[src/rtl/issue_select_pkg.sv]
// Shared sizing for the reservation-station issue path: entry count, entry
// index type and the deepest supported FU wakeup latency.
package issue_select_pkg;

  localparam int NUM_RS_ENTRIES = 8;
  localparam int RS_IDX_W       = $clog2(NUM_RS_ENTRIES);
  localparam int FU_LATENCY_MAX = 4;

  typedef logic [RS_IDX_W-1:0] rs_idx_t;

endpackage

[src/rtl/issue_select_age_matrix.sv]
// Age tracking for reservation-station entries: keeps allocation order and
// produces a one-hot grant for the oldest valid entry that is also ready.
module age_matrix
  import issue_select_pkg::*;
#(
  parameter int NUM_ROWS = NUM_RS_ENTRIES
) (
  input  logic                        clk,
  input  logic                        rst,
  input  logic                        i_flush,
  input  logic                        i_alloc_en,
  input  logic [$clog2(NUM_ROWS)-1:0] i_alloc_idx,
  input  logic                        i_free_en,
  input  logic [$clog2(NUM_ROWS)-1:0] i_free_idx,
  input  logic [NUM_ROWS-1:0]         i_ready,
  output logic [NUM_ROWS-1:0]         o_grant
);

  // r_older_col[i][j] = 1 means entry j was allocated before entry i.
  logic [NUM_ROWS-1:0] r_older_col [NUM_ROWS];
  logic [NUM_ROWS-1:0] r_valid;
  logic [NUM_ROWS-1:0] w_rv;

  assign w_rv = i_ready & r_valid;

  always_comb begin
    o_grant = '0;
    for (int i = 0; i < NUM_ROWS; i++) begin
      o_grant[i] = w_rv[i] & ~(|(w_rv & r_older_col[i]));
    end
  end

  // Stale age bits of freed entries are harmless: every use is masked by r_valid.
  always_ff @(posedge clk or negedge rst) begin
    if (!rst) begin
      r_valid <= '0;
      for (int i = 0; i < NUM_ROWS; i++) begin
        r_older_col[i] <= '0;
      end
    end else if (i_flush) begin
      r_valid <= '0;
    end else begin
      if (i_free_en) begin
        r_valid[i_free_idx] <= 1'b0;
      end
      if (i_alloc_en) begin
        r_valid[i_alloc_idx] <= 1'b1;
        for (int i = 0; i < NUM_ROWS; i++) begin
          r_older_col[i][i_alloc_idx] <= 1'b0;
        end
        r_older_col[i_alloc_idx] <= r_valid;
      end
    end
  end

  a_alloc_free_row : assert property (@(posedge clk) disable iff (!rst)
    !(i_alloc_en && !i_flush && r_valid[i_alloc_idx]));

endmodule

[src/rtl/issue_select.sv]
// Oldest-first issue picker with a valid/ready issue register toward the FU
// and a fixed-latency wakeup broadcast. Optional counters: ISSUE_SELECT_STATS_EN.
module issue_select
  import issue_select_pkg::*;
#(
  parameter int NUM_ROWS   = NUM_RS_ENTRIES,
  parameter int FU_LATENCY = 1
) (
  input  logic                        clk,
  input  logic                        rst,
  input  logic                        flush,
  input  logic                        alloc_en,
  input  logic [$clog2(NUM_ROWS)-1:0] alloc_row_index,
  input  logic [NUM_ROWS-1:0]         ready_vector,
  output logic                        free_en,
  output logic [$clog2(NUM_ROWS)-1:0] free_row_index,
  output logic                        issue_valid,
  output logic [$clog2(NUM_ROWS)-1:0] issue_row_index,
  input  logic                        issue_ready,
  output logic                        clear_en,
`ifdef ISSUE_SELECT_STATS_EN
  output logic [NUM_ROWS-1:0]         clear_lines,
  output logic [31:0]                 stat_issued,
  output logic [31:0]                 stat_stall
`else
  output logic [NUM_ROWS-1:0]         clear_lines
`endif
);

  localparam int IDX_W = $clog2(NUM_ROWS);

  if (FU_LATENCY < 1 || FU_LATENCY > FU_LATENCY_MAX) begin : g_bad_latency
    $error("issue_select: FU_LATENCY out of range");
  end

  function automatic logic [IDX_W-1:0] onehot_to_idx(input logic [NUM_ROWS-1:0] oh);
    logic [IDX_W-1:0] idx;
    idx = '0;
    for (int k = 0; k < NUM_ROWS; k++) begin
      if (oh[k]) idx = idx | IDX_W'(k);
    end
    return idx;
  endfunction

  logic [NUM_ROWS-1:0] w_grant;
  logic [IDX_W-1:0]    w_sel_idx;
  logic                w_can_load;
  logic                w_sel;
  logic                w_hs;

  logic                r_issue_valid;
  logic [IDX_W-1:0]    r_issue_idx;
  logic [FU_LATENCY-1:0] r_wk_vld;
  logic [IDX_W-1:0]    r_wk_idx [FU_LATENCY];

  age_matrix #(
    .NUM_ROWS (NUM_ROWS)
  ) u_age_matrix (
    .clk         (clk),
    .rst         (rst),
    .i_flush     (flush),
    .i_alloc_en  (alloc_en),
    .i_alloc_idx (alloc_row_index),
    .i_free_en   (w_sel),
    .i_free_idx  (w_sel_idx),
    .i_ready     (ready_vector),
    .o_grant     (w_grant)
  );

  // Select stage: pick oldest ready entry when the issue register can accept.
  assign w_can_load     = ~r_issue_valid | issue_ready;
  assign w_sel          = (|w_grant) & w_can_load & ~flush;
  assign w_sel_idx      = onehot_to_idx(w_grant);
  assign w_hs           = r_issue_valid & issue_ready;

  assign free_en        = w_sel;
  assign free_row_index = w_sel ? w_sel_idx : '0;

  // Issue register stage: holds the selected entry until the FU accepts it.
  always_ff @(posedge clk or negedge rst) begin
    if (!rst) begin
      r_issue_valid <= 1'b0;
      r_issue_idx   <= '0;
    end else if (flush) begin
      r_issue_valid <= 1'b0;
    end else if (w_sel) begin
      r_issue_valid <= 1'b1;
      r_issue_idx   <= w_sel_idx;
    end else if (issue_ready) begin
      r_issue_valid <= 1'b0;
    end
  end

  assign issue_valid     = r_issue_valid;
  assign issue_row_index = r_issue_idx;

  // Wakeup pipe stage: free-running shift from FU accept to broadcast.
  always_ff @(posedge clk or negedge rst) begin
    if (!rst) begin
      r_wk_vld <= '0;
      for (int k = 0; k < FU_LATENCY; k++) begin
        r_wk_idx[k] <= '0;
      end
    end else if (flush) begin
      r_wk_vld <= '0;
    end else begin
      r_wk_vld[0] <= w_hs;
      r_wk_idx[0] <= r_issue_idx;
      for (int k = 1; k < FU_LATENCY; k++) begin
        r_wk_vld[k] <= r_wk_vld[k-1];
        r_wk_idx[k] <= r_wk_idx[k-1];
      end
    end
  end

  assign clear_en    = r_wk_vld[FU_LATENCY-1] & ~flush;
  assign clear_lines = clear_en ? (NUM_ROWS'(1) << r_wk_idx[FU_LATENCY-1]) : '0;

`ifdef ISSUE_SELECT_STATS_EN
  logic [31:0] r_stat_issued;
  logic [31:0] r_stat_stall;

  // Counters survive flush; only reset clears them.
  always_ff @(posedge clk or negedge rst) begin
    if (!rst) begin
      r_stat_issued <= '0;
      r_stat_stall  <= '0;
    end else begin
      if (w_hs) r_stat_issued <= r_stat_issued + 32'd1;
      if (r_issue_valid && !issue_ready) r_stat_stall <= r_stat_stall + 32'd1;
    end
  end

  assign stat_issued = r_stat_issued;
  assign stat_stall  = r_stat_stall;
`endif

  a_alloc_select_same_row : assert property (@(posedge clk) disable iff (!rst)
    !(alloc_en && w_sel && (alloc_row_index == w_sel_idx)));

endmodule

[config.mk]
export PLATFORM = asap7
export DESIGN_NAME = issue_select
export DESIGN_NICKNAME = d
export VERILOG_FILES = /design/src/rtl/issue_select_pkg.sv /design/src/rtl/issue_select_age_matrix.sv /design/src/rtl/issue_select.sv
export SDC_FILE = /design/constraint.sdc
export NUM_CORES = 1
export LEC_CHECK = 0
export BUFFER_PORTS_ARGS = -buffer_cell BUFx2_ASAP7_75t_R
export CORE_MARGIN = 1.5
export CORE_UTILIZATION = 25
export CORNER = TC
export CTS_BUF_LIST = BUFx4_ASAP7_75t_R
export CTS_CLUSTER_DIAMETER = 10
export CTS_CLUSTER_SIZE = 30
export DETAILED_ROUTE_END_ITERATION = 7
export GPL_TIMING_DRIVEN = 0
export MAX_ROUTING_LAYER = M5
export SYNTH_ARGS = -nofsm -noshare
export SYNTH_HDL_FRONTEND = slang
export SYNTH_SLANG_ARGS = --single-unit
[constraint.sdc]
# times in ps, capacitances in fF
create_clock -name clk -period 324 [get_ports clk]
set_input_delay 48.6 -clock clk [delete_from_list [all_inputs] [get_ports clk]]
set_output_delay 48.6 -clock clk [all_outputs]
set_load 1 [all_outputs]
[asap7_excerpts/config.mk]
# Some lines of asap7/config.mk
# The design's config.mk overrides what is set with ?=.
export DONT_USE_CELLS          = *x1p*_ASAP7* *xp*_ASAP7*
export DONT_USE_CELLS          += SDF* ICG*
export IO_PLACER_H             ?= M4
export IO_PLACER_V             ?= M5
export MIN_ROUTING_LAYER       ?= M2
export MIN_CLK_ROUTING_LAYER   ?= M4
export MAX_ROUTING_LAYER       ?= M7
[asap7_excerpts/tech.lef]
# Some lines of asap7/lef/asap7_tech_1x_201209.lef
LAYER M2
  TYPE ROUTING ;
  DIRECTION HORIZONTAL ;
  WIDTH 0.018 ;
  PITCH 0.045 0.036 ;
END M2
LAYER M3
  TYPE ROUTING ;
  DIRECTION VERTICAL ;
  PITCH 0.036 ;
  WIDTH 0.018 ;
END M3
LAYER M4
  TYPE ROUTING ;
  DIRECTION HORIZONTAL ;
  PITCH 0.048 ;
  WIDTH 0.024 ;
END M4
LAYER M5
  TYPE ROUTING ;
  DIRECTION VERTICAL ;
  PITCH 0.048 ;
  WIDTH 0.024 ;
END M5
LAYER M6
  TYPE ROUTING ;
  DIRECTION HORIZONTAL ;
  PITCH 0.064 ;
  WIDTH 0.032 ;
END M6
LAYER M7
  TYPE ROUTING ;
  DIRECTION VERTICAL ;
  PITCH 0.064 ;
  WIDTH 0.032 ;
  TYPE ROUTING ;
  DIRECTION VERTICAL ;
END M7
# Some lines of asap7/lef/asap7sc7p5t_28_R_1x_220121a.lef
SITE asap7sc7p5t
  CLASS CORE ;
  SIZE 0.054 BY 0.270 ;
END asap7sc7p5t
[asap7_excerpts/setRC.tcl]
# Some lines of asap7/setRC.tcl
# Resistance in kohm and capacitance in fF, per um of wire. Final timing uses extracted values instead.
set_layer_rc -layer M2 -resistance 4.62311E-02 -capacitance 1.84542E-01
set_layer_rc -layer M3 -resistance 3.63251E-02 -capacitance 1.53955E-01
set_layer_rc -layer M4 -resistance 2.03083E-02 -capacitance 1.89434E-01
set_layer_rc -layer M5 -resistance 1.93005E-02 -capacitance 1.71593E-01
set_layer_rc -layer M6 -resistance 1.18619E-02 -capacitance 1.76146E-01
set_layer_rc -layer M7 -resistance 1.25311E-02 -capacitance 1.47030E-01
set_wire_rc -signal -resistance 3.23151E-02 -capacitance 1.73323E-01
set_wire_rc -clock -resistance 5.13971E-02 -capacitance 1.44549E-01
[asap7_excerpts/cells.lib]
/* Excerpt of the cell library that the flow read, with its values unchanged. It holds, for a
   selection of cell families, the type with the most total area after synthesis (run 1). It also
   covers part of the worst setup path after layout (run 1). Delay tables are given for some arcs of
   that path, cut to the rows and columns near its slews and loads. Where several tables fit an
   arc's edges, the slowest sets its delay; tables that set no delay on this path are left out.
   Further tables are examples, with their first few index points only. Units and nominal
   conditions, the same in each file, are given once. Everything else is left out. */
/* asap7/lib/NLDM/asap7sc7p5t_AO_RVT_TT_nldm_211120.lib.gz */
library (asap7sc7p5t_AO_RVT_TT_nldm_211120) {
  delay_model : table_lookup;
  capacitive_load_unit (1,ff);
  leakage_power_unit : "1pW";
  time_unit : "1ps";
  voltage_unit : "1V";
  nom_temperature : 25;
  nom_voltage : 0.7;
  operating_conditions (PVT_0P7V_25C) {
    process : 1;
    temperature : 25;
    voltage : 0.7;
  }
  lu_table_template (delay_template_7x7_x1) {
    variable_1 : input_net_transition;
    variable_2 : total_output_net_capacitance;
  }
  cell (AOI21x1_ASAP7_75t_R) {
    area : 0.11664;
    pin (Y) {
      direction : output;
      function : "(!A1 * !B) + (!A2 * !B)";
      timing () {
        related_pin : "A1";
        timing_sense : negative_unate;
        timing_type : combinational;
        cell_fall (delay_template_7x7_x1) {
          index_1 ("20, 40");
          index_2 ("1.44, 2.88, 5.76");
          values ( \
            "14.8763, 19.2206, 27.3657", \
            "19.3821, 25.0564, 34.2292" \
          );
        }
      }
    }
    pin (A1) {
      direction : input;
      capacitance : 1.11252;
    }
    pin (A2) {
      direction : input;
      capacitance : 0.963289;
    }
    pin (B) {
      direction : input;
      capacitance : 1.13437;
    }
  }
}
/* asap7/lib/NLDM/asap7sc7p5t_INVBUF_RVT_TT_nldm_220122.lib.gz */
library (asap7sc7p5t_INVBUF_RVT_TT_nldm_211120) {
  lu_table_template (delay_template_7x7_x1) {
    variable_1 : input_net_transition;
    variable_2 : total_output_net_capacitance;
  }
  cell (BUFx3_ASAP7_75t_R) {
    area : 0.08748;
    pin (Y) {
      direction : output;
      function : "A";
      timing () {
        related_pin : "A";
        timing_sense : positive_unate;
        timing_type : combinational;
        cell_fall (delay_template_7x7_x1) {
          index_1 ("20, 40");
          index_2 ("1.44, 2.88");
          values ( \
            "22.0225, 24.2364", \
            "28.2286, 30.5576" \
          );
        }
      }
    }
    pin (A) {
      direction : input;
      capacitance : 0.62959;
    }
  }
}
/* asap7/lib/NLDM/asap7sc7p5t_OA_RVT_TT_nldm_211120.lib.gz */
library (asap7sc7p5t_OA_RVT_TT_nldm_211120) {
  lu_table_template (delay_template_7x7_x1) {
    variable_1 : input_net_transition;
    variable_2 : total_output_net_capacitance;
  }
  power_lut_template (power_template_7x7_x1) {
    variable_1 : input_transition_time;
    variable_2 : total_output_net_capacitance;
  }
  cell (OA211x2_ASAP7_75t_R) {
    area : 0.11664;
    leakage_power () {
      value : 158.446;
    }
    pin (Y) {
      direction : output;
      function : "(A1 * B * C) + (A2 * B * C)";
      internal_power () {
        related_pin : "C";
        when : "(!A1 * A2 * B)";
        rise_power (power_template_7x7_x1) {
          index_1 ("5, 10, 20");
          index_2 ("1.44, 2.88");
          values ( \
            "0.182451, 0.188444", \
            "0.18054, 0.186668", \
            "0.179179, 0.184837" \
          );
        }
      }
    }
    pin (A1) {
      direction : input;
      capacitance : 0.488092;
    }
    pin (A2) {
      direction : input;
      capacitance : 0.516908;
    }
    pin (B) {
      direction : input;
      capacitance : 0.393812;
    }
    pin (C) {
      direction : input;
      capacitance : 0.404454;
    }
  }
  cell (OA33x2_ASAP7_75t_R) {
    area : 0.1458;
    pin (Y) {
      direction : output;
      function : "(A1 * B1) + (A1 * B2) + (A1 * B3) + (A2 * B1) + (A2 * B2) + (A2 * B3) + (A3 * B1) + (A3 * B2) + (A3 * B3)";
      timing () {
        related_pin : "A2";
        timing_sense : positive_unate;
        timing_type : combinational;
        when : "(!A1 * !A3 * B1 * B2 * B3)";
        cell_fall (delay_template_7x7_x1) {
          index_1 ("10, 20");
          index_2 ("1.44, 2.88, 5.76");
          values ( \
            "41.4966, 45.7918, 52.548", \
            "43.9203, 48.2131, 55.0109" \
          );
        }
      }
    }
    pin (A1) {
      direction : input;
      capacitance : 0.515753;
    }
    pin (A2) {
      direction : input;
      capacitance : 0.48583;
    }
    pin (A3) {
      direction : input;
      capacitance : 0.550441;
    }
    pin (B1) {
      direction : input;
      capacitance : 0.548862;
    }
    pin (B2) {
      direction : input;
      capacitance : 0.529477;
    }
    pin (B3) {
      direction : input;
      capacitance : 0.585068;
    }
  }
}
/* asap7/lib/NLDM/asap7sc7p5t_SEQ_RVT_TT_nldm_220123.lib */
library (asap7sc7p5t_SEQ_RVT_TT_nldm_220123) {
  power_lut_template (passive_power_template_7x1) {
    variable_1 : input_transition_time;
  }
  cell (DFFASRHQNx1_ASAP7_75t_R) {
    area : 0.37908;
    leakage_power () {
      value : 288.555;
    }
    pin (QN) {
      direction : output;
      function : "IQN";
    }
    pin (CLK) {
      direction : input;
      capacitance : 0.462899;
      internal_power () {
        when : "(!D * !RESETN * !SETN * !QN)";
        rise_power (passive_power_template_7x1) {
          index_1 ("5, 10");
          values ( \
            "0.267014, 0.264108" \
          );
        }
      }
    }
    pin (D) {
      direction : input;
      capacitance : 0.561679;
    }
    pin (RESETN) {
      direction : input;
      capacitance : 0.73979;
    }
    pin (SETN) {
      direction : input;
      capacitance : 1.07945;
    }
    ff (IQN,IQNN) {
      clear : "!SETN";
      clocked_on : "CLK";
      next_state : "!D";
      preset : "!RESETN";
    }
  }
}
/* asap7/lib/NLDM/asap7sc7p5t_SIMPLE_RVT_TT_nldm_211120.lib.gz */
library (asap7sc7p5t_SIMPLE_RVT_TT_nldm_211120) {
  lu_table_template (delay_template_7x7_x1) {
    variable_1 : input_net_transition;
    variable_2 : total_output_net_capacitance;
  }
  cell (NAND2x1_ASAP7_75t_R) {
    area : 0.08748;
    leakage_power () {
      value : 91.2355;
    }
    pin (Y) {
      direction : output;
      function : "(!A) + (!B)";
    }
    pin (A) {
      direction : input;
      capacitance : 0.990183;
    }
    pin (B) {
      direction : input;
      capacitance : 0.990331;
    }
  }
  cell (NOR2x2_ASAP7_75t_R) {
    area : 0.1458;
    pin (Y) {
      direction : output;
      function : "(!A * !B)";
      timing () {
        related_pin : "B";
        timing_sense : negative_unate;
        timing_type : combinational;
        cell_rise (delay_template_7x7_x1) {
          index_1 ("10, 20, 40");
          index_2 ("2.88, 5.76, 11.52");
          values ( \
            "12.8734, 18.6496, 29.9308", \
            "16.01, 21.7877, 33.1574", \
            "20.4957, 27.949, 39.6375" \
          );
        }
      }
    }
    pin (A) {
      direction : input;
      capacitance : 1.93079;
    }
    pin (B) {
      direction : input;
      capacitance : 2.05083;
    }
  }
}
; Yosys cells after proc, flatten, opt, wreduce, memory -nomap -nowiden
; Index checks and enable logic that the tools add are counted.
[word_totals]
ff_bits = 80
input_bits = 16
out_inout_bits = 17
word_cells = 104
[classes]
magnitude_cmp = 6
shifts = 1
muxes = 24
bitwise = 45
n_reduce_logical = 15
[op_table]
columns = cell, n
row1 = bitwise AND 8 bit, 18
row2 = OR reduction 8 bit, 9
row3 = bitwise mux 64 bit, 1
row4 = 2-to-1 mux 8 bit, 6
row5 = demux 8 bit (select 3 bit), 1
row6 = NOT 8 bit, 2
row7 = 2-to-1 mux 3 bit, 5
row8 = bitwise AND 1 bit, 12
row9 = NOT 1 bit, 10
row10 = less-than comparator 3 x 4 -> 1 bit (second input constant), 2
row11 = OR 8 bit, 1
row12 = left shift 1 x 3 -> 8 bit (first input constant), 1
row13 = 2-to-1 mux 1 bit, 7
row14 = demux 1 bit (select 3 bit), 2
row15 = >= comparator 3 x 1 -> 1 bit (second input constant), 2
row16 = >= comparator 4 bit (second input constant), 1
row17 = less-than comparator 4 x 1 -> 1 bit (second input constant), 1
row18 = 2-to-1 mux 2 bit, 2
row19 = NOT 3 -> 4 bit, 1
row20 = AND reduction 2 bit, 2
row21 = logical AND 1 bit, 3
row22 = nonzero test 3 bit, 1
row23 = OR 1 bit, 1

; Depth between registers and ports, before layout
; Gate-level depths: netlist (run 1).
[logic_depth]
word_depth = 23
mapped_depth = 8
mapped_depth_nobuf = 7

; Cells and area by module
; From an unflattened synthesis (run 1), not the netlist that was laid out.
[unflattened]
cells_unflattened = 413
hier_area_um2 = 63.438
[by_module_without_submodules]
columns = mod, instances, cells_per_inst, area_per_inst_um2, seq_area_each_um2
row1 = age_matrix, 1, 355, 56.250, 27.294
row2 = issue_select, 1, 58, 7.188, 3.033

; Worst setup path after synthesis (run 1)
; No wires, ideal clock.
[synth_path]
path_kind = reg2reg
startpoint = reg u_age_matrix.r_valid[2]
endpoint = reg u_age_matrix.r_valid[1]
setup_time_ps = 8.7
arrival_time_ps = 309.3
required_ps = 315.3
slack_ps = 6.0
path_stages_with_launch = 8
n_path_buf = 1
period_less_slack_ps = 318.0
cell_sequence = DFFASRHQNx1 BUFx6f OA33x2 OA211x2 AO22x2 OR3x1 OR5x1 AO32x1
[synth_between]
elab_chain_len = 23
word_cells_on_any_way = 55
cone_classes = order compare (2) / mux (13) / bitwise (30) / reduce/logical (10)
[synth_rtl]
columns = item, line
row1 = from (decl), issue_select_age_matrix.sv:21  ; logic [NUM_ROWS-1:0] r_valid;
row2 = from (signal assigned), issue_select_age_matrix.sv:36  ; r_valid <= '0;
row3 = from (signal assigned), issue_select_age_matrix.sv:41  ; r_valid <= '0;
row4 = "from (signal, indexed assignment)", issue_select_age_matrix.sv:44  ; r_valid[i_free_idx] <= 1'b0;
row5 = bitwise AND 8 bit *, issue_select_age_matrix.sv:24  ; assign w_rv = i_ready & r_valid;
row6 = bitwise AND 8 bit, issue_select_age_matrix.sv:29  ; o_grant[i] = w_rv[i] & ~(|(w_rv & r_older_col[i]));
row7 = OR reduction 8 bit, issue_select_age_matrix.sv:29
row8 = NOT 1 bit, issue_select_age_matrix.sv:29
row9 = bitwise AND 1 bit, issue_select_age_matrix.sv:29
row10 = 2-to-1 mux 1 bit, issue_select.sv:40  ; if (oh[k]) idx = idx | IDX_W'(k);
row11 = 2-to-1 mux 2 bit (2 in series), issue_select.sv:40
row12 = 2-to-1 mux 3 bit (4 in series), issue_select.sv:40
row13 = (+3 left out), -
row14 = demux 1 bit (select 3 bit), issue_select_age_matrix.sv:44
row15 = NOT 8 bit (no line), -
row16 = bitwise AND 8 bit (no line), -
row17 = 2-to-1 mux 8 bit *, issue_select_age_matrix.sv:43  ; if (i_free_en) begin
row18 = 2-to-1 mux 8 bit *, issue_select_age_matrix.sv:40  ; end else if (i_flush) begin
row19 = OR 8 bit (no line), -
row20 = 2-to-1 mux 8 bit *, issue_select_age_matrix.sv:46  ; if (i_alloc_en) begin
row21 = 2-to-1 mux 8 bit *, issue_select_age_matrix.sv:40
; Mark *: on every way between the ends. The rest lies on a longest branch, timed or not. The select of a mux whose other input is x is not followed.
; A chain may end at the register's enable or synchronous reset.

; Final worst setup path (run 1)
[layout_path]
startpoint = reg u_age_matrix.r_valid[2]
endpoint = out free_en
[layout_between]
elab_chain_len = 8
word_cells_on_any_way = 36
cone_classes = bitwise (27) / reduce/logical (9)
[layout_rtl]
columns = item, line
row1 = bitwise AND 8 bit *, issue_select_age_matrix.sv:24
row2 = bitwise AND 8 bit, issue_select_age_matrix.sv:29
row3 = OR reduction 8 bit, issue_select_age_matrix.sv:29
row4 = NOT 1 bit, issue_select_age_matrix.sv:29
row5 = bitwise AND 1 bit, issue_select_age_matrix.sv:29
row6 = OR reduction 8 bit *, issue_select.sv:72  ; assign w_sel = (|w_grant) & w_can_load & ~flush;
row7 = bitwise AND 1 bit * (2 in series), issue_select.sv:72
row8 = to (decl), issue_select.sv:15  ; output logic free_en,
; Mark *: on every way between the ends. The rest lies on a longest branch, timed or not.

; Cells and area after synthesis (run 1), for the excerpt's cell types
[synth_cell_usage]
columns = lib_cell, n, total_area_um2
row1 = DFFASRHQNx1, 80, 30.326
row2 = OA211x2, 52, 6.065
row3 = NAND2x1, 68, 5.949
row4 = OA33x2, 18, 2.624
row5 = BUFx3, 5, 0.437
row6 = NOR2x2, 1, 0.146
row7 = AOI21x1, 1, 0.117
row8 = types not in the excerpt (24), 171, 14.959
row9 = all cells, 396, 60.624

; Slew, load and delay along the final worst setup path (run 1)
; Loads are pin plus wire capacitance. Wire resistance can move a delay away from a plain table lookup.
[layout_launch]
path_kind = reg2out
launch_clock_arrival_ps = 63.8
[layout_arcs]
columns = lib_cell, pins, edge_in_out, input_wire_delay_ps, in_slew_ps, fanout, output_load_fF, arc_delay_ps
row1 = DFFASRHQNx1, CLK->QN, rise->fall, 0.0, 21.3, 2, 2.26, 68.6
row2 = BUFx6f, A->Y, fall->fall, 0.2, 34.4, 6, 5.10, 26.9
row3 = OA33x2, A2->Y, fall->fall, 1.2, 12.5, 1, 0.47, 39.2
row4 = OA211x2, C->Y, fall->fall, 0.0, 13.4, 2, 1.62, 40.3
row5 = AO32x1, B1->Y, fall->fall, 0.2, 16.1, 2, 3.90, 43.6
row6 = NOR2x2, B->Y, fall->rise, 0.9, 34.3, 4, 4.33, 22.5
row7 = AOI21x1, A1->Y, rise->fall, 0.6, 29.7, 2, 1.59, 17.5
row8 = BUFx3, A->Y, fall->fall, 0.2, 22.4, 1, 1.45, 22.7
[layout_capture]
arrival_time_ps = 348.7
required_ps = 275.4
slack_ps = -73.3

==> results of run 1 <==
per-layer routing:
layer / GRT usage / part of all wire / up-vias
M7: - / 0 / -
M6: - / 0 / 0
M5: 0.0122 / 0.022 / 0
M4: 0.0242 / 0.12 / 36
M3: 0.122 / 0.49 / 393
M2: 0.140 / 0.37 / 2835
M1: - / - / 1672
cell families after synthesis:
group,synth area share
buf+inv,0.0577
simple gates,0.212
flops,0.500
compound gates,0.230
other cells,0.000722
synth_stat cells:
| cell type | count |
|---|---|
| AND3x1 | 10 |
| OAI22x1 | 6 |
| NOR2x2 | 1 |
| BUFx2 | 20 |
| TIEHIx1 | 1 |
| AOI21x1 | 1 |
| AO32x1 | 6 |
| AND2x2 | 7 |
| OR5x1 | 4 |
| AOI211x1 | 1 |
| OA211x2 | 52 |
| AO21x1 | 2 |
| AO22x1 | 2 |
| AND4x1 | 2 |
| OR2x2 | 3 |
| AO22x2 | 1 |
| INVx2 | 1 |
| OA21x2 | 17 |
| AND4x2 | 1 |
| DFFASRHQNx1 | 80 |
| OA33x2 | 18 |
| OAI21x1 | 9 |
| BUFx6f | 1 |
| NOR3x1 | 1 |
| AND5x1 | 5 |
| INVx1 | 32 |
| NAND2x1 | 68 |
| NOR2x1 | 9 |
| BUFx3 | 5 |
| OR3x1 | 27 |
| OR4x1 | 3 |
where the power goes:
part	leakage [uW]	switching [uW]	internal, uW	total, uW
Combinational	0.0397	88.0	108	196
Clock	0.00135	96.1	57.9	154
Sequential	0.0134	50.8	324	375
Total	0.0545	235	490	725
flip-flops by register name, summed over array words and instances (netlist names):
signal and cells:
issue_row_index 3, r_wk_idx 3, r_wk_vld 1, u_age_matrix.r_valid 8, u_age_matrix.r_older_col 64, issue_valid 1
worst max-delay path, cell delays in order, from the launching register on:
cell and delay [ps]:
DFFASRHQNx1 69, BUFx6f 27, OA33x2 39, OA211x2 40
AO32x1 44, NOR2x2 23, AOI21x1 18, BUFx3 23
worst min-delay path by stage:
stage / start / end / cells after the start / slack, ps
after CTS: alloc_row_index[2] / u_age_matrix.r_valid[7]$_DFF_PN0_ / 2 / 14
after floorplan: rst / issue_row_index[0]$_DFFE_PN0P_ / 0 / 27
after detailed placement: u_age_matrix.r_older_col[29]$_DFFE_PN0P_ / u_age_matrix.r_older_col[29]$_DFFE_PN0P_ / 1 / 58
after global placement: u_age_matrix.r_older_col[29]$_DFFE_PN0P_ / u_age_matrix.r_older_col[29]$_DFFE_PN0P_ / 1 / 57
final: rst / u_age_matrix.r_older_col[42]$_DFFE_PN0P_ / 2 / 12
after global routing: rst / u_age_matrix.r_older_col[56]$_DFFE_PN0P_ / 2 / 12
stage by stage:
step	total power, uW	utilization	hold slack (ps)	std cells	setup TNS [ps]
3_3_place_gp	558	0.291	56.9	621	-644
2_1_floorplan	520	-	27.4	475	0
4_1_cts	721	0.310	13.6	657	-311
3_5_place_dp	563	0.293	57.6	622	-713
6_report	725	0.314	12.5	664	-485
5_1_grt	748	0.314	12.1	664	-560
timing repair:
item	4_1_cts	5_1_grt
gates resized for setup	22	10
hold endpoints to repair	10	0
pin swaps	18	15
hold buffers	2	0
setup buffers	20	7
setup endpoints to repair	16	12
area by class of cell:
cell class	count	area (um^2)	share of cell area
repair buffers	62	5.58	0.0744
well taps	114	3.32	0.0443
multi-input cells	256	27.4	0.365
plain buffers	26	2.16	0.0287
clock buffers	10	1.02	0.0136
flip-flops and latches	80	30.3	0.404
inverters	33	1.62	0.0216
clock inverters	3	0.175	0.00233
tie cells	80	3.50	0.0466
==> impl_metrics.ini, run 1 <==
[outcome]
status = finished, violations left
violations = setup timing

[detailed_routing]
dr_wl_m3_um = 854
drc = 0
vias_per_cell = 7.43
drt_pre_antenna_iters = 5
drt-initial-drc-count = 241
wirelength_mm = 1.75
num_vias = 4936
m4RoutedLength_um = 210
ant_nets = 0
m2_length_um = 641
post_drt_wl_per_cell_um = 2.63

[global_route]
grt_pass1_wl_mm = 2.59
grt-ovfl-total = 0
grt_max_degree = 43
gr-usage-all-layers = 0.0796
grt_pass1_vias = 4374

[worst_hold_path]
worstHoldPathType = in2async

[worst_setup_path]
worstReg2RegEnd = u_age_matrix.r_valid[3]$_DFF_PN0_
crit_start = u_age_matrix.r_valid[2]$_DFF_PN0_
cp-endpoint = free_en
path_max_fanout = 6
critPathKind = reg2out
cp-end-kind = output port
critPathArrivalTime_ps = 349
rrSetupSlack_ps = -39
regToRegStartpoint = u_age_matrix.r_valid[7]$_DFF_PN0_
cp_data_required_time_ps = 275
r2r_cells = 10
critPathLaunchType = flip-flop

[synth]
yosysSeqAreaShare = 0.500
ys_types = 31
synth_top_area_frac = 0.500
synth_area_um2 = 60.6
avgSynthCellArea_um2 = 0.153
synthCells = 396
synth_area_leader_cell = DFFASRHQNx1
synth-seq-cells = 80
synth_warnings = 1
synthTopCellsByArea = DFFASRHQNx1 50%, OA211x2 10%, NAND2x1 9.8%, OA33x2 4.3%, OR3x1 3.9%

[cells_and_area]
nFillCells = 1066
drive_above_1_share = 0.391
nets = 564
syn2layout_area_growth_pct = 23.9
diodes = 0
mostFrequentLayoutCells = 80 x DFFASRHQNx1, 80 x TIEHIx1, 66 x NAND2x1, 52 x OA211x2, 49 x BUFx2
fin_area_um2 = 75.1

[clock_tree]
clk_pin_slew_ps = 25
cts_tree = done
cts_buffers = 9
cts_buffer_depth = 2
cts_sinks = 80
htree_levels = 3
insertion_delay_ps = 66
clockRootBuffer = BUFx4

[timing]
tightest_slew_ps = 138
slew_headroom = 0.569
setup_slack_ps = -73.3
slew_viol_final = 0
setup_viol = 13
skew_ps = 4.96
rsz0062_at_grt = true
period_share = 1.23
hold_viol = 0
fmax_mhz = 2520
layout_min_cycle_time_ps = 397

[power_and_ir_drop]
p_per_area_nw_per_um2 = 9650
p_leak_uw = 0.0545
vdd_ir_drop_max_v = 0.00256

[floorplan]
initial_core_util = 0.253
rows = 57
design.core.area_um2 = 239
die-area_um2 = 345
die_y_um = 18.6
die_w_um = 18.6
ios = 33

[placed_design]
dp_worst_setup_slack_ps = -76.2
dpl.hpwl_mm = 1.18
portBuffers = 32
dpl_cell_area_um2 = 70.2
place.gp.congestion = 0.606

[flow_run]
maxCapViolations = 0
Note: power is estimated with default switching activity, not from simulation.
==> run 2, diff against run 1 <==
--- a/config.mk
+++ b/config.mk
@@ -9,7 +9,6 @@
 export CORE_MARGIN = 1.5
 export CORE_UTILIZATION = 25
 export CORNER = TC
-export CTS_BUF_LIST = BUFx4_ASAP7_75t_R
 export CTS_CLUSTER_DIAMETER = 10
 export CTS_CLUSTER_SIZE = 30
 export DETAILED_ROUTE_END_ITERATION = 7
==> run 2 against run 1 <==
- the flow still finishes with violations (setup timing)
- wire length fell by 0.40%
- clock skew fell by 0.39 ps
- sequential power barely moved
- clock power rose by 18%
- power rose by 3.8%
- critical path depth did not move
- non-clock buffer count did not move
- cell area rose by 0.45%
- first-iteration DRC count fell by 0.41%
- fmax rose by 0.25%
- core utilization rose by 0.14 points
- critical path type unchanged
- critical endpoint unchanged
==> impl_metrics.ini, run 2 (same netlist as run 1, synthesis figures left out) <==
[outcome]
status = finished, violations left
violations = setup timing

[timing]
rsz0062_at_grt = true
finalSetupTns_ps = -477
setup_viol = 13
setup_slack_ps = -72.3
tightest_slew_ps = 140
fmax_mhz = 2520
skew_ps = 4.57
slew_headroom = 0.562
layout_min_cycle_time_ps = 396
slew_viol_final = 0
hold_viol = 0
period_share = 1.22

[global_route]
m3_usage = 0.121
grt_pass1_wl_mm = 2.59
grtUsagem2 = 0.140
m4_usage = 0.0242
grt-ovfl-total = 0
grt_pass1_vias = 4363
gr-usage-all-layers = 0.0794
grt_max_degree = 43
grt_busiest_layer = M2

[clock_tree]
htree_levels = 3
cts_sinks = 80
clockRootBuffer = BUFx4
insertion_delay_ps = 65
cts_buffers = 9
cts_tree = done
cts_buffer_depth = 2
clk_pin_slew_ps = 22

[placed_design]
dpl.hpwl_mm = 1.18
place.gp.congestion = 0.606
dp_worst_setup_slack_ps = -76.2
portBuffers = 32
dp.cells = 622

[flow_run]
maxCapViolations = 0

[detailed_routing]
drc = 0
dr_wl_m3_um = 845
num_vias = 4942
vias_per_cell = 7.44
drt-initial-drc-count = 240
post_drt_wl_per_cell_um = 2.62
ant_nets = 0
wirelength_mm = 1.74
m4RoutedLength_um = 222
m2_length_um = 627
drt_pre_antenna_iters = 4

[floorplan]
die_y_um = 18.6
die-area_um2 = 345
design.core.area_um2 = 239
ios = 33
rows = 57
initial_core_util = 0.253
die_w_um = 18.6

[worst_hold_path]
worstHoldPathType = in2async

[worst_setup_path]
path_max_fanout = 6
cp-end-kind = output port
r2r_cells = 11
critPathArrivalTime_ps = 348
cp_data_required_time_ps = 275
critPathLaunchType = flip-flop
critPathKind = reg2out

[cells_and_area]
largest_reg_flops = 64
diodes = 0
mostFrequentLayoutCells = 80 x DFFASRHQNx1, 80 x TIEHIx1, 66 x NAND2x1, 52 x OA211x2, 50 x BUFx2
nets = 564
drive_above_1_share = 0.391
nFillCells = 1065
fin_cells = 664
top_regs = u_age_matrix.r_older_col: 64 flops, u_age_matrix.r_valid: 8 flops
syn2layout_area_growth_pct = 24.4
regMostFlops = u_age_matrix.r_older_col

[power_and_ir_drop]
p_leak_uw = 0.0550
p_per_area_nw_per_um2 = 9970
vdd_ir_drop_max_v = 0.00255
## run 2: per-stage QoR
| stage | area [um^2] | power (uW) | hold WS, ps | util |
|---|---|---|---|---|
| 2_1_floorplan | 64.1 | 520 | 27.4 | - |
| 3_3_place_gp | 69.7 | 558 | 56.9 | 0.291 |
| 3_5_place_dp | 70.2 | 563 | 57.6 | 0.293 |
| 4_1_cts | 74.5 | 749 | 13.9 | 0.311 |
| 5_1_grt | 75.4 | 775 | 12.2 | 0.315 |
| 6_report | 75.4 | 752 | 11.6 | 0.315 |
## run 2: report_power, final
part | internal (uW) | total, uW | leakage (uW) | switching [uW]
combinational | 108 | 196 | 0.0396 | 87.7
clock | 86.5 | 182 | 0.00193 | 95.2
sequential | 324 | 375 | 0.0134 | 50.9
## run 2: worst paths after layout
check,from,end,slack (ps)
worst max-delay path,u_age_matrix.r_valid[2]$_DFF_PN0_,free_en,-72
worst min-delay path,rst,u_age_matrix.r_older_col[56]$_DFFE_PN0P_,12
worst min register to register,issue_row_index[2]$_DFFE_PN0P_,issue_row_index[2]$_DFFE_PN0P_,57
min in group clk,alloc_row_index[2],u_age_matrix.r_valid[7]$_DFF_PN0_,16
max in group asynchronous,rst,u_age_matrix.r_older_col[11]$_DFFE_PN0P_,217
worst max register to register,u_age_matrix.r_valid[3]$_DFF_PN0_,u_age_matrix.r_valid[3]$_DFF_PN0_,-39
## run 2: metal layers
| metal | vias up | share of wire |
|---|---|---|
| M7 | - | 0 |
| M6 | 0 | 0 |
| M5 | 0 | 0.024 |
| M4 | 45 | 0.13 |
| M3 | 417 | 0.49 |
| M2 | 2809 | 0.36 |
| M1 | 1671 | - |
## run 2: area by class of cell
| cell class | instances | area, um^2 | share of cell area |
|---|---|---|---|
| plain buffers | 26 | 2.16 | 0.0286 |
| clock buffers | 13 | 1.55 | 0.0205 |
| multi-input cells | 256 | 27.4 | 0.363 |
| repair buffers | 62 | 5.55 | 0.0737 |
| inverters | 33 | 1.63 | 0.0217 |
| well taps | 114 | 3.32 | 0.0441 |
| tie cells | 80 | 3.50 | 0.0464 |
| flip-flops and latches | 80 | 30.3 | 0.402 |
## run 2: critical path: stages, from the launching register on
cell and delay, ps:
DFFASRHQNx1 69, BUFx6f 27, OA33x2 39, OA211x2 40, AO32x1 43, NOR2x2 22, AOI21x1 17, BUFx3 23
## run 2: repair_timing
action	in CTS	in global routing
setup buffers	20	7
pin swaps	19	18
gates resized for setup	23	10
endpoints found under the setup margin	16	12
hold endpoints to repair	6	0
hold buffers	2	0
